[src/rtl/clock_supervisor.sv]
// -----------------------------------------------------------------------------
// clock_supervisor
//
// Sequences a PLL out of reset: pulses the PLL reset, waits for lock, checks
// that lock holds for a stable window, then releases downstream reset. Lock
// loss in RUN restarts the sequence; repeated failed attempts end in a sticky
// FAIL state that only i_reset can leave.
//
// Build option:
//   CLOCK_SUPERVISOR_RETRY_EN  defined   -> failed attempts are retried until
//                                           MAX_RETRIES failures accumulate.
//                              undefined -> the first failed attempt goes to
//                                           FAIL; o_retry_count is tied to 0.
//
// Ports:
//   i_clock        free-running board clock (never a PLL output)
//   i_reset        synchronous active-low reset
//   i_locked       PLL lock flag, asynchronous to i_clock
//   o_pll_reset    active-high reset to the PLL (PLL_RST and FAIL)
//   o_sys_reset    active-high downstream reset, low only in RUN
//   o_ready        high only in RUN
//   o_retry_count  failed attempts since the last entry to RUN
//   o_fail         sticky failure flag, high only in FAIL
// -----------------------------------------------------------------------------
module clock_supervisor #(
  parameter int PLL_RST_CYCLES = 16,
  parameter int LOCK_TIMEOUT   = 125000,
  parameter int STABLE_CYCLES  = 1024,
  parameter int MAX_RETRIES    = 8
) (
  input  logic       i_clock,
  input  logic       i_reset,
  input  logic       i_locked,
  output logic       o_pll_reset,
  output logic       o_sys_reset,
  output logic       o_ready,
  output logic [3:0] o_retry_count,
  output logic       o_fail
);

  localparam int MAX_AB = (PLL_RST_CYCLES > LOCK_TIMEOUT) ? PLL_RST_CYCLES : LOCK_TIMEOUT;
  localparam int MAX_N  = (MAX_AB > STABLE_CYCLES) ? MAX_AB : STABLE_CYCLES;
  localparam int CNT_W  = $clog2(MAX_N + 1);

  // Terminal values are compared against the incremented count, so a
  // terminal count of zero never occurs.
  localparam logic [CNT_W:0] PLL_N    = PLL_RST_CYCLES[CNT_W:0];
  localparam logic [CNT_W:0] LOCK_N   = LOCK_TIMEOUT[CNT_W:0];
  localparam logic [CNT_W:0] STABLE_N = STABLE_CYCLES[CNT_W:0];
  localparam logic [CNT_W:0] INC_ONE  = {{CNT_W{1'b0}}, 1'b1};

  if (MAX_RETRIES < 1 || MAX_RETRIES > 15) begin : g_bad_retries
    $error("clock_supervisor: MAX_RETRIES must be in 1..15");
  end

  typedef enum logic [2:0] {
    PLL_RST   = 3'd0,
    WAIT_LOCK = 3'd1,
    STABLE    = 3'd2,
    RUN       = 3'd3,
    FAIL      = 3'd4
  } state_t;

  logic             meta_q;
  logic             locked_s_q;
  state_t           state_q, state_d;
  logic [CNT_W-1:0] cnt_q, cnt_d;
  logic [CNT_W:0]   cnt_inc;
  logic             give_up;
  logic             pll_reset_q, pll_reset_d;
  logic             sys_reset_q, sys_reset_d;
  logic             ready_q, ready_d;
  logic             fail_q, fail_d;

  assign cnt_inc = {1'b0, cnt_q} + INC_ONE;

`ifdef CLOCK_SUPERVISOR_RETRY_EN
  localparam logic [3:0] RETRY_MAX = MAX_RETRIES[3:0];

  logic [3:0] retry_q, retry_d, retry_inc;
  logic       attempt_failed;

  assign retry_inc = (retry_q == RETRY_MAX) ? retry_q : retry_q + 4'd1;
  assign give_up   = (retry_inc == RETRY_MAX);

  // Leaving WAIT_LOCK/STABLE for PLL_RST or FAIL only happens on a timeout
  // or a lock glitch, i.e. a failed attempt.
  assign attempt_failed = ((state_q == WAIT_LOCK) || (state_q == STABLE)) &&
                          ((state_d == PLL_RST) || (state_d == FAIL));

  always_comb begin
    retry_d = retry_q;
    if (state_d == RUN) begin
      retry_d = 4'd0;
    end else if (attempt_failed) begin
      retry_d = retry_inc;
    end
  end

  always_ff @(posedge i_clock) begin
    if (!i_reset) begin
      retry_q <= 4'd0;
    end else begin
      retry_q <= retry_d;
    end
  end

  assign o_retry_count = retry_q;
`else
  assign give_up       = 1'b1;
  assign o_retry_count = 4'd0;
`endif

  always_comb begin
    state_d = state_q;
    cnt_d   = cnt_q;
    case (state_q)
      PLL_RST: begin
        if (cnt_inc == PLL_N) begin
          state_d = WAIT_LOCK;
          cnt_d   = '0;
        end else begin
          cnt_d = cnt_inc[CNT_W-1:0];
        end
      end
      WAIT_LOCK: begin
        // The cycle that first sees lock is the first of the stable window.
        if (locked_s_q) begin
          if (STABLE_N == INC_ONE) begin
            state_d = RUN;
            cnt_d   = '0;
          end else begin
            state_d  = STABLE;
            cnt_d    = '0;
            cnt_d[0] = 1'b1;
          end
        end else if (cnt_inc == LOCK_N) begin
          state_d = give_up ? FAIL : PLL_RST;
          cnt_d   = '0;
        end else begin
          cnt_d = cnt_inc[CNT_W-1:0];
        end
      end
      STABLE: begin
        if (!locked_s_q) begin
          state_d = give_up ? FAIL : PLL_RST;
          cnt_d   = '0;
        end else if (cnt_inc == STABLE_N) begin
          state_d = RUN;
          cnt_d   = '0;
        end else begin
          cnt_d = cnt_inc[CNT_W-1:0];
        end
      end
      RUN: begin
        if (!locked_s_q) begin
          state_d = PLL_RST;
          cnt_d   = '0;
        end
      end
      FAIL: begin
        state_d = FAIL;
      end
      default: begin
        state_d = PLL_RST;
        cnt_d   = '0;
      end
    endcase

    // Outputs follow the next state so they change on the same edge.
    pll_reset_d = (state_d == PLL_RST) || (state_d == FAIL);
    sys_reset_d = (state_d != RUN);
    ready_d     = (state_d == RUN);
    fail_d      = (state_d == FAIL);
  end

  always_ff @(posedge i_clock) begin
    if (!i_reset) begin
      meta_q      <= 1'b0;
      locked_s_q  <= 1'b0;
      state_q     <= PLL_RST;
      cnt_q       <= '0;
      pll_reset_q <= 1'b1;
      sys_reset_q <= 1'b1;
      ready_q     <= 1'b0;
      fail_q      <= 1'b0;
    end else begin
      meta_q      <= i_locked;
      locked_s_q  <= meta_q;
      state_q     <= state_d;
      cnt_q       <= cnt_d;
      pll_reset_q <= pll_reset_d;
      sys_reset_q <= sys_reset_d;
      ready_q     <= ready_d;
      fail_q      <= fail_d;
    end
  end

  assign o_pll_reset = pll_reset_q;
  assign o_sys_reset = sys_reset_q;
  assign o_ready     = ready_q;
  assign o_fail      = fail_q;

endmodule

[config.mk]
export PLATFORM = ihp-sg13g2
export DESIGN_NAME = clock_supervisor
export DESIGN_NICKNAME = d
export VERILOG_FILES = /design/src/rtl/clock_supervisor.sv
export SDC_FILE = /design/constraint.sdc
export NUM_CORES = 1
export LEC_CHECK = 0
export BUFFER_PORTS_ARGS = -buffer_cell sg13g2_buf_2
export CORE_MARGIN = 24
export CORE_UTILIZATION = 55
export DETAILED_ROUTE_END_ITERATION = 7
export GPL_ROUTABILITY_DRIVEN = 0
export PLACE_DENSITY = 0.72
export SKIP_CTS_REPAIR_TIMING = 1
export SYNTH_ARGS = -nofsm -noshare
export SYNTH_HDL_FRONTEND = slang
export SYNTH_SLANG_ARGS = --single-unit
[constraint.sdc]
create_clock -name i_clock -period 2.3 [get_ports i_clock]
set_input_delay 0.69 -clock i_clock [delete_from_list [all_inputs] [get_ports i_clock]]
set_output_delay 0.69 -clock i_clock [all_outputs]
set_load 0.005 [all_outputs]
== Word level (Yosys, flattened, before mapping) ==
Index checks and enable logic that the tools add are counted.
Widths: inputs -> output; s select.

* Add/subtract/negate cells: 1
* Equal/unequal tests: 11
* Mux-type cells: 14
* Bitwise gates (word level): 1
* Reductions and logical operators: 4

{| class="wikitable"
|+ Operator list
! cell !! count
|-
| $mux 17 || 6
|-
| $pmux 17 s5 || 1
|-
| $add 17x1->18 const B || 1
|-
| $eq 18x11->1 const B || 1
|-
| $eq 18x17->1 const B || 1
|-
| $eq 18x5->1 const B || 1
|-
| $mux 3 || 6
|-
| $pmux 3 s5 || 1
|-
| $eq 3x2->1 const B || 3
|-
| $eq 3x3->1 const B || 2
|-
| $logic_not 3->1 || 2
|-
| $eq 3x1->1 const B || 1
|-
| $ne 3x2->1 const B || 1
|-
| $ne 2x2->1 const B || 1
|-
| $reduce_and 2->1 || 1
|-
| $logic_or 1x1->1 || 1
|-
| $not 1->1 || 1
|}

* Flip-flop bits (word level): 26
* Input bits: 3
* Output and inout bits: 8
* Logic and storage cells: 39

== Logic depth before layout (Yosys ltp) ==
Gate-level depths: netlist of the first run.

* Word-level depth: 7
* Mapped depth: 8
* Mapped depth without buffers: 6

== Least setup slack after synthesis of the first run ==
OpenSTA, ideal clock, no wires.

* Kind: register -> register
* Start: register cnt_q[0]
* End: register cnt_q[16]
* Library setup time: 130 ps
* Data arrival time: 1152 ps
* Data required time: 2170 ps
* Path slack: 1019 ps
* Stages on the path, launching flop included: 8
* Path buffers: 1
* Clock period less this slack: 1281 ps
* Cells stage by stage: dfrbpq_1 and3_1 buf_2 and4_1 and4_1 nand4_1 xor2_1 nor3_1

* Word-level cells in the longest chain between the ends: 5
* Elaborated cells between the ends (all ways): 10
* Classes of those cells: 1 x add/sub; 3 x eq/ne; 6 x mux

{| class="wikitable"
|+ Ends and longest elaborated chain
! element !! RTL line !! RTL
|-
| start: declaration || 67 || <nowiki>logic [CNT_W-1:0] cnt_q, cnt_d;</nowiki>
|-
| start signal: assignment || 191 || <nowiki>cnt_q <= cnt_d;</nowiki>
|-
| $add 17x1->18 (*) || 75 || <nowiki>assign cnt_inc = {1'b0, cnt_q} + INC_ONE;</nowiki>
|-
| $eq 18x11->1 or $eq 18x17->1 (tied branches) || 148, 137 ||
|-
| $mux 17 (on tied branches) || 148, 137 ||
|-
| $mux 17 (on tied branches) || 145, 128 ||
|-
| $pmux 17 s5 (*) || 117 || <nowiki>case (state_q)</nowiki>
|}

Mark *: on every way between the ends. The rest lies on a longest branch, timed or not.
A chain may end at the register's enable or synchronous reset.

== Worst setup path in the final report of the first run ==
* Start: register cnt_q[0]
* End: register cnt_q[6]

Same word-level chain as after synthesis.

==> results.ini, run 1 <==
[cells_and_area]
drive_gt1_share_pct=5.43
fillers=266
stdcell_area_sq_um=3040
final_cell_mix=25 x dfrbpq_1, 25 x tiehi, 17 x nor3_1
final_util_pct=63.3
area_growth_pct=9.63
insertedDiodeCount=0
instances_no_fill=221
final_nets=223

[global_routing]
antenna_found_initial=0
grt_max_degree=9
grt.metal4_usage_pct=0
grt_pass1_vias=1359
grt_first_pass_wirelength_um=8030
metal2_usage_pct=12.6
use_metal3_pct=7.78
busiest_layer=Metal2
grt_overflow=0
track_usage_pct=4.96

[route]
vias_per_cell=6.16
ant_nets=0
drt_iter0_drc=161
dr_total_vias=1361
drc=0
post_drt_wl_per_cell_um=21.3
dr.pass1.iters=4
routed_wl_um=4700

[timing]
post-route-min-period_ns=1.74
tns_ns=0
skew_ns=0.00213
fmax_mhz=575
grt_setup_unrepaired=no
relSlewSlack_pct=80.9
setup_viol=0
drv_fanout=0
setup_ws_ns=0.560
worst_slew_pin_slew_ns=0.478
slew_violations=0
hold_viol_final=0
hold-worst-slack_ns=0.274
post-route-period-util_pct=75.6

[setup_path]
critPathMaxFanout=8
cp.required_ns=2.36
slowest_stage=a221oi_1
crit_chain=nand4_1, nor4_1, a21o_2, nand4_1, a221oi_1, nor3_1
worst_setup_path_start_kind=flip-flop
crit_path_frequent_cell=nand4_1
worstPathArrival_ns=1.80
path_class=reg2reg
endpoint_kind=flip-flop
slowest_delay_ns=0.45

[placed_design]
place_area_sq_um=2950
io_buffers=6
dp_worst_setup_slack_ns=0.606
hpwl_um=3580
dp_cells=213

[pwr]
ir_drop_uv=1880
power.total_mw=0.792
cellLeakagePower_nw=118
p_clk_share_pct=22.6
power.share.combinational_pct=2.9
powerDensity_nw_per_um2=261
netSwitchingFraction_pct=14.5
seqPwrFrac_pct=74.5
internal-power_mw=0.677
switchingPower_mw=0.115

[logic_synthesis]
synth_xor_area_share_pct=3.67
synthCells=187
synthMuxAreaShare_pct=0.655
synth-seq-cells=25
ys.flop_type=dfrbpq_1
yosys.area_share.simple_pct=31.5
ys_types=30
syn_area_sq_um=2770
yosysWarnings=1
synth_comb_area_leader=simple AND/OR/NAND/NOR gates
avgSynthCellArea_sq_um=14.8
ys_seq_area_share_pct=44.2
synth-compound-area-share_pct=13.4

[run]
cap_violations=0

[floorplan]
row_count=18
chipHeight_um=119
io_pins=11
coreArea_sq_um=4800
tap_cells=0
start_util_pct=57.7
dieWidth_um=119
die_area_sq_um=14200

[status]
outcome=complete, no violations

[clocking]
cts.sinks=25
cts_tree=built
cts.clk_slew.worst_paths_ns=0.05
clock-root-buffer=buf_4
clockBufferDepth=2
insertion_delay_ns=0.19
cts_made_buffers=5
h-tree-depth=2

[min_path]
hold_class=reg2reg

cells by family after synthesis:
kind of cell / after synthesis
XOR/XNOR: 7
buffers and inverters: 22
AND/OR/NAND/NOR: 94
other: 2
flip-flops: 25
AO/OA/AOI/OAI: 36
multiplexers: 1
synthesized netlist by cell type (4+ instances only):
cell type / n / area share, %
buf_1: 10 / 2.6
nand2_1: 12 / 3.1
nand4_1: 8 / 3.1
xor2_1: 6 / 3.1
and2_1: 7 / 2.3
o21ai_1: 14 / 4.6
nor4_1: 4 / 1.6
a22oi_1: 6 / 2.3
and3_1: 4 / 1.8
inv_1: 8 / 1.6
nor3_1: 17 / 5.6
a21o_1: 5 / 2.3
nor2b_1: 9 / 2.9
nor2_1: 15 / 3.9
a21oi_1: 8 / 2.6
and4_1: 4 / 2.1
dfrbpq_1: 25 / 44
nand3_1: 8 / 2.6
layout make-up:
type | count | area, sq um | area share, %
multi-input combinational | 138 | 1360 | 44.9
inverter | 8 | 43.5 | 1.43
clock inverter | 3 | 16.3 | 0.538
tie | 29 | 210 | 6.93
timing repair buffer | 13 | 105 | 3.46
clock buffer | 5 | 72.6 | 2.39
sequential | 25 | 1220 | 40.3
power by group through the flow:
stage          clock, mW  combinational [mW]  sequential [mW]
2_1_floorplan          0              0.0173            0.597
3_3_place_gp           0              0.0209            0.598
3_5_place_dp           0              0.0213            0.598
4_1_cts            0.188              0.0214            0.589
5_1_grt            0.204              0.0264            0.590
6_report           0.179              0.0229            0.590
sequential cells by signal (all words and copies together), names as in the netlist:
register	flops
o_pll_reset	1
state_q	2
locked_s_q	1
cnt_q	17
meta_q	1
o_fail	1
o_ready	1
o_sys_reset	1
worst max-delay path: cells and delay by family, from the launching register on:
kind	cells	cell delay [ns]
and+or+nand+nor	4	0.75
AOI/OAI and AO/OA	2	0.59
DFF	1	0.27
worst paths after layout:
kind / startpoint / end / slack, ns / cells past startpoint
setup / recovery: cnt_q[0] / cnt_q[6] / 0.56 / 6
hold reg to reg: meta_q / locked_s_q / 0.27 / 1
hold / removal: meta_q / locked_s_q / 0.27 / 1
setup reg to reg: cnt_q[0] / cnt_q[6] / 0.56 / 6
metal layers:
metal / wire length, um / part of all wire (%)
Metal2: 2350 / 50
Metal3: 2150 / 46
Metal4: 194 / 4.1
Metal5: 0 / 0
(Power assumes the default switching activity.)
==> inputs of run 2 (changes only) <==
==> constraint.sdc (replaced) <==
create_clock -name i_clock -period 1.7 [get_ports i_clock]
set_input_delay 0.51 -clock i_clock [delete_from_list [all_inputs] [get_ports i_clock]]
set_output_delay 0.51 -clock i_clock [all_outputs]
set_load 0.005 [all_outputs]
==> results.ini, run 2 (synthesis gave the netlist of run 1 again) <==
[clocking]
cts.clk_slew.worst_paths_ns=0.06  ; was 0.05 ns
clock-root-buffer=buf_4  ; unchanged
cts_made_buffers=5  ; unchanged
cts_tree=built  ; unchanged
clockBufferDepth=2  ; unchanged
insertion_delay_ns=0.21  ; was 0.19 ns
cts.sinks=25  ; unchanged
h-tree-depth=2  ; unchanged

[cells_and_area]
reg_top3=cnt_q: 17 flops, state_q: 2 flops  ; unchanged
final_cell_mix=25 x dfrbpq_1, 25 x tiehi, 17 x nor3_1  ; unchanged
drive_gt1_share_pct=5.83  ; was 5.43%
area_growth_pct=10.2  ; was 9.63%
final_nets=225  ; was 223
final_util_pct=63.6  ; was 63.3%
regMostFlops=cnt_q  ; unchanged
insertedDiodeCount=0  ; unchanged
largest_reg_flops=17  ; unchanged

[min_path]
holdPathEnd=locked_s_q  ; unchanged
hold_path_startpoint=meta_q  ; unchanged
hold_class=reg2reg  ; unchanged
hold-path-cell-count=1  ; unchanged

[global_routing]
grt_overflow=0  ; unchanged
grt_first_pass_wirelength_um=7870  ; was 8030 um
antenna_found_initial=0  ; unchanged
grt_max_degree=9  ; unchanged
grt_pass1_vias=1329  ; was 1359
track_usage_pct=5.04  ; was 4.96%

[floorplan]
start_util_pct=57.7  ; unchanged
coreArea_sq_um=4800  ; unchanged
io_pins=11  ; unchanged
die_area_sq_um=14200  ; unchanged
row_count=18  ; unchanged
dieWidth_um=119  ; unchanged
chipHeight_um=119  ; unchanged
tap_cells=0  ; unchanged

[setup_path]
reg2regPathDepth=8  ; was 6
worstPathArrival_ns=1.62  ; was 1.80 ns
rr_endpoint=cnt_q[14]  ; was cnt_q[6]
path_class=reg2reg  ; unchanged
endpoint_kind=flip-flop  ; unchanged
critPathMaxFanout=8  ; unchanged
crit_chain=nand4_1, buf_2, nor4_1, a21o_2, nand4_1, a221oi_1, buf_1, nor3_1  ; was nand4_1, nor4_1, a21o_2, nand4_1, a221oi_1, nor3_1
slowest_delay_ns=0.26  ; was 0.45 ns
r2r_start=cnt_q[4]  ; was cnt_q[0]
cp.required_ns=1.78  ; was 2.36 ns
slowest_stage=dfrbpq_1  ; was a221oi_1
crit_path_frequent_cell=nand4_1  ; unchanged
worst_setup_path_start_kind=flip-flop  ; unchanged
r2r_slack_ns=0.16  ; was 0.56 ns

[status]
outcome=complete, no violations  ; unchanged

[route]
drt_iter0_drc=122  ; was 161
routed_wl_um=4860  ; was 4700 um
ant_nets=0  ; unchanged
dr_total_vias=1381  ; was 1361
dr.pass1.iters=4  ; unchanged
drc=0  ; unchanged
post_drt_wl_per_cell_um=21.8  ; was 21.3 um
vias_per_cell=6.19  ; was 6.16

[timing]
post-route-period-util_pct=90.8  ; was 75.6%
drv_fanout=0  ; unchanged
fmax_mhz=648  ; was 575 MHz
hold-worst-slack_ns=0.278  ; was 0.274 ns
slew_violations=0  ; unchanged
hold_viol_final=0  ; unchanged
tns_ns=0  ; unchanged
skew_ns=0.0129  ; was 0.00213 ns
relSlewSlack_pct=84.8  ; was 80.9%
setup_viol=0  ; unchanged
post-route-min-period_ns=1.54  ; was 1.74 ns
grt_setup_unrepaired=no  ; unchanged
worst_slew_pin_slew_ns=0.382  ; was 0.478 ns

[placed_design]
hpwl_um=3700  ; was 3580 um
io_buffers=6  ; unchanged

[pwr]
seqPwrFrac_pct=73.9  ; was 74.5%
netSwitchingFraction_pct=15.2  ; was 14.5%
power.total_mw=1.08  ; was 0.792 mW
cellLeakagePower_nw=118  ; about the same
p_clk_share_pct=23.4  ; was 22.6%
switchingPower_mw=0.164  ; was 0.115 mW
power.share.combinational_pct=2.8  ; was 2.9%
ir_drop_uv=2840  ; was 1880 uV
powerDensity_nw_per_um2=354  ; was 261 nW/um^2
internal-power_mw=0.916  ; was 0.677 mW

[run]
cap_violations=0  ; unchanged

run 2: cell count changes in the layout (fill, tap and decap cells not counted), sizes merged:
cell  change
buf       +2
run 2: how the worst max path moves through the flow:
stage	slack (ns)	to	from
after floorplan	0.42	cnt_q[16]	cnt_q[0]
after global routing	0.001	cnt_q[14]	cnt_q[0]
final	0.16	cnt_q[14]	cnt_q[4]
after global placement	0.26	cnt_q[14]	cnt_q[4]
after detailed placement	0.17	cnt_q[14]	cnt_q[3]
after CTS	0.14	cnt_q[14]	cnt_q[4]
run 2: layout make-up:
cell class	count	area, sq um
Clock inverter	3	16.3
Timing Repair Buffer	15	122
Fill cell	262	1750
Clock buffer	5	72.6
Inverter	8	43.5
Sequential cell	25	1220
Tie cell	29	210
Multi-Input combinational cell	138	1360
run 2: critical path: cells and delay by family (launching register included):
kind,cells,cell delay [ns]
simple gates,4,0.53
flops,1,0.26
compound gates,2,0.32
buf+inv,2,0.29
run 2: power groups by stage:
stage | Sequential [mW] | Clock [mW] | Combinational, mW
after CTS | 0.798 | 0.258 | 0.0281
final | 0.798 | 0.252 | 0.0299
after detailed placement | 0.809 | 0 | 0.0279
after global placement | 0.809 | 0 | 0.0275
after global routing | 0.798 | 0.279 | 0.0338
after floorplan | 0.807 | 0 | 0.0234
run 2: metrics by stage:
| stage | setup slack, ns | std cells | area, sq um |
|---|---|---|---|
| global route | 0.00147 | 223 | 3050 |
| floorplan | 0.419 | 214 | 2970 |
| detailed placement | 0.170 | 214 | 2960 |
| global placement | 0.263 | 214 | 2960 |
| finish | 0.157 | 223 | 3050 |
| CTS | 0.139 | 222 | 3040 |
run 2: metal layers:
metal / vias up / track usage (%) / wire, um
Metal1: 716 / - / -
Metal2: 611 / 13.4 / 2510
Metal3: 54 / 7.45 / 2090
Metal4: 0 / 0 / 260
Metal5: - / 0 / 0
==> inputs of run 3 (changes only) <==
--- a/config.mk
+++ b/config.mk
@@ -7,10 +7,10 @@
 export LEC_CHECK = 0
 export BUFFER_PORTS_ARGS = -buffer_cell sg13g2_buf_2
 export CORE_MARGIN = 24
-export CORE_UTILIZATION = 55
+export CORE_UTILIZATION = 54
 export DETAILED_ROUTE_END_ITERATION = 7
 export GPL_ROUTABILITY_DRIVEN = 0
-export PLACE_DENSITY = 0.72
+export PLACE_DENSITY = 0.74
 export SKIP_CTS_REPAIR_TIMING = 1
 export SYNTH_ARGS = -nofsm -noshare
 export SYNTH_HDL_FRONTEND = slang
==> constraint.sdc (replaced) <==
create_clock -name i_clock -period 1.2 [get_ports i_clock]
set_input_delay 0.36 -clock i_clock [delete_from_list [all_inputs] [get_ports i_clock]]
set_output_delay 0.36 -clock i_clock [all_outputs]
set_load 0.005 [all_outputs]
==> results.ini, run 3 (synthesis gave the netlist of run 1 again) <==
[setup_path]
worstPathArrival_ns=1.42  ; was 1.62 ns
reg2regPathDepth=7  ; was 8
slowest_delay_ns=0.20  ; was 0.26 ns
rr_endpoint=cnt_q[16]  ; was cnt_q[14]
slowest_stage=dfrbpq_1  ; unchanged
critPathLaunch=cnt_q[2]  ; was cnt_q[4]
worst_setup_path_start_kind=flip-flop  ; unchanged
critPathMaxFanout=4  ; was 8
setup.worst_path.end=cnt_q[16]  ; was cnt_q[14]
endpoint_kind=flip-flop  ; unchanged
r2r_slack_ns=-0.17  ; was 0.16 ns
cp.required_ns=1.25  ; was 1.78 ns
path_class=reg2reg  ; unchanged
crit_path_frequent_cell=and4_1  ; was nand4_1
crit_chain=buf_2, and3_2, and4_1, and4_1, nand4_1, xor2_1, nor3_1  ; was nand4_1, buf_2, nor4_1, a21o_2, nand4_1, a221oi_1, buf_1, nor3_1
r2r_start=cnt_q[2]  ; was cnt_q[4]

[route]
drc=0  ; unchanged
routed_wl_um=5810  ; was 4860 um
post_drt_wl_per_cell_um=21.8  ; about the same
dr.pass1.iters=4  ; unchanged
dr_total_vias=1585  ; was 1381
vias_per_cell=5.94  ; was 6.19
ant_nets=0  ; unchanged
drt_iter0_drc=160  ; was 122

[global_routing]
grt_first_pass_wirelength_um=8910  ; was 7870 um
grt_overflow=0  ; unchanged
track_usage_pct=5.60  ; was 5.04%
grt_pass1_vias=1443  ; was 1329
grt_max_degree=9  ; unchanged
antenna_found_initial=0  ; unchanged

[floorplan]
io_pins=11  ; unchanged
tap_cells=0  ; unchanged
dieWidth_um=120  ; was 119 um
start_util_pct=56.9  ; was 57.7%
die_area_sq_um=14300  ; was 14200 sq um
chipHeight_um=120  ; was 119 um
row_count=18  ; unchanged
coreArea_sq_um=4870  ; was 4800 sq um

[clocking]
cts.clk_slew.worst_paths_ns=0.06  ; about the same
cts_made_buffers=5  ; unchanged
clockBufferDepth=2  ; unchanged
cts.sinks=25  ; unchanged
insertion_delay_ns=0.20  ; was 0.21 ns
h-tree-depth=2  ; unchanged
clock-root-buffer=buf_4  ; unchanged
cts_tree=built  ; unchanged

[timing]
grt_setup_unrepaired=yes  ; was no
hold_viol_final=0  ; unchanged
drv_fanout=0  ; unchanged
worst_slew_pin_slew_ns=0.265  ; was 0.382 ns
hold-worst-slack_ns=0.279  ; was 0.278 ns
setup_ws_ns=-0.169  ; was 0.157 ns
fmax_mhz=730  ; was 648 MHz
relSlewSlack_pct=89.4  ; was 84.8%
slew_violations=0  ; unchanged
skew_ns=0.0155  ; was 0.0129 ns
post-route-period-util_pct=114  ; was 90.8%
setup_viol=14  ; was 0
post-route-min-period_ns=1.37  ; was 1.54 ns

[cells_and_area]
area_growth_pct=27.8  ; was 10.2%
reg_top3=cnt_q: 17 flops, state_q: 2 flops  ; unchanged
largest_reg_flops=17  ; unchanged
final_common_cell=buf_1
insertedDiodeCount=0  ; unchanged
regMostFlops=cnt_q  ; unchanged
stdcell_area_sq_um=3540  ; was 3050 sq um
final_cell_mix=32 x buf_1, 25 x tiehi, 19 x buf_2  ; was 25 x dfrbpq_1, 25 x tiehi, 17 x nor3_1
drive_gt1_share_pct=17.2  ; was 5.83%
final_nets=269  ; was 225

[status]
outcome=finished with violations  ; was complete, no violations
violations=negative setup slack

[placed_design]
io_buffers=6  ; unchanged
hpwl_um=4300  ; was 3700 um
place_area_sq_um=3250  ; was 2960 sq um

[pwr]
cellLeakagePower_nw=102  ; was 118 nW
powerDensity_nw_per_um2=435  ; was 354 nW/um^2
ir_drop_uv=3300  ; was 2840 uV

[min_path]
hold_class=reg2reg  ; unchanged
hold-path-cell-count=1  ; unchanged

[run]
cap_violations=0  ; unchanged

[run 3: cell count changes in the layout (fill, tap and decap cells not counted), moves of 2 or more]
cell      delta
buf_1       +24
dfrbpq_1     -9
buf_2       +12
buf_8        +6
dfrbpq_2     +9
buf_4        +2
[run 3: report_power, final]
group          total, mW  switching, mW  internal (mW)
logic             0.0579         0.0377         0.0201
registers           1.13        0.00367           1.13
clock network      0.351          0.189          0.162
total               1.54          0.230           1.31
[run 3: worst min-delay path by stage]
stage               startpoint          to  slack, ns
floorplan               meta_q  locked_s_q       0.25
global placement        meta_q  locked_s_q       0.26
detailed placement      meta_q  locked_s_q       0.27
CTS                     meta_q  locked_s_q       0.28
global route            meta_q  locked_s_q       0.29
finish                  meta_q  locked_s_q       0.28
[run 3: metrics by stage]
stage	setup WS (ns)	util, %	total power [mW]	TNS [ns]	instances
global route	-0.226	72.7	1.58	-2.62	267
detailed placement	-0.176	66.7	1.20	-1.23	249
finish	-0.169	72.7	1.54	-1.48	267
global placement	-0.0993	66.7	1.19	-0.629	249
CTS	-0.206	68.6	1.54	-1.53	257
floorplan	-0.0378	-	1.18	-0.263	214
[run 3: area by class of cell]
type / instances / area, sq um
Inverter: 8 / 43.5
Fill cell: 235 / 1330
Clock inverter: 3 / 16.3
Timing Repair Buffer: 59 / 575
Tie cell: 29 / 210
Clock buffer: 5 / 72.6
Sequential cell: 25 / 1240
Multi-Input combinational cell: 138 / 1380
[run 3: worst max-delay path: cells and delay by family (launching register included)]
kind,cells,cell delay [ns]
xor gates and xnor gates,1,0.15
and+or+nand+nor,5,0.77
DFF,1,0.20
buffers and inverters,1,0.10
[run 3: layer usage]
| metal | global-route usage [%] | up-vias | routed length [um] |
|---|---|---|---|
| Metal2 | 14.8 | 702 | 3090 |
| Metal4 | 0.133 | 0 | 317 |
| Metal5 | 0 | - | 0 |
| Metal1 | - | 808 | - |
| Metal3 | 8.26 | 75 | 2400 |
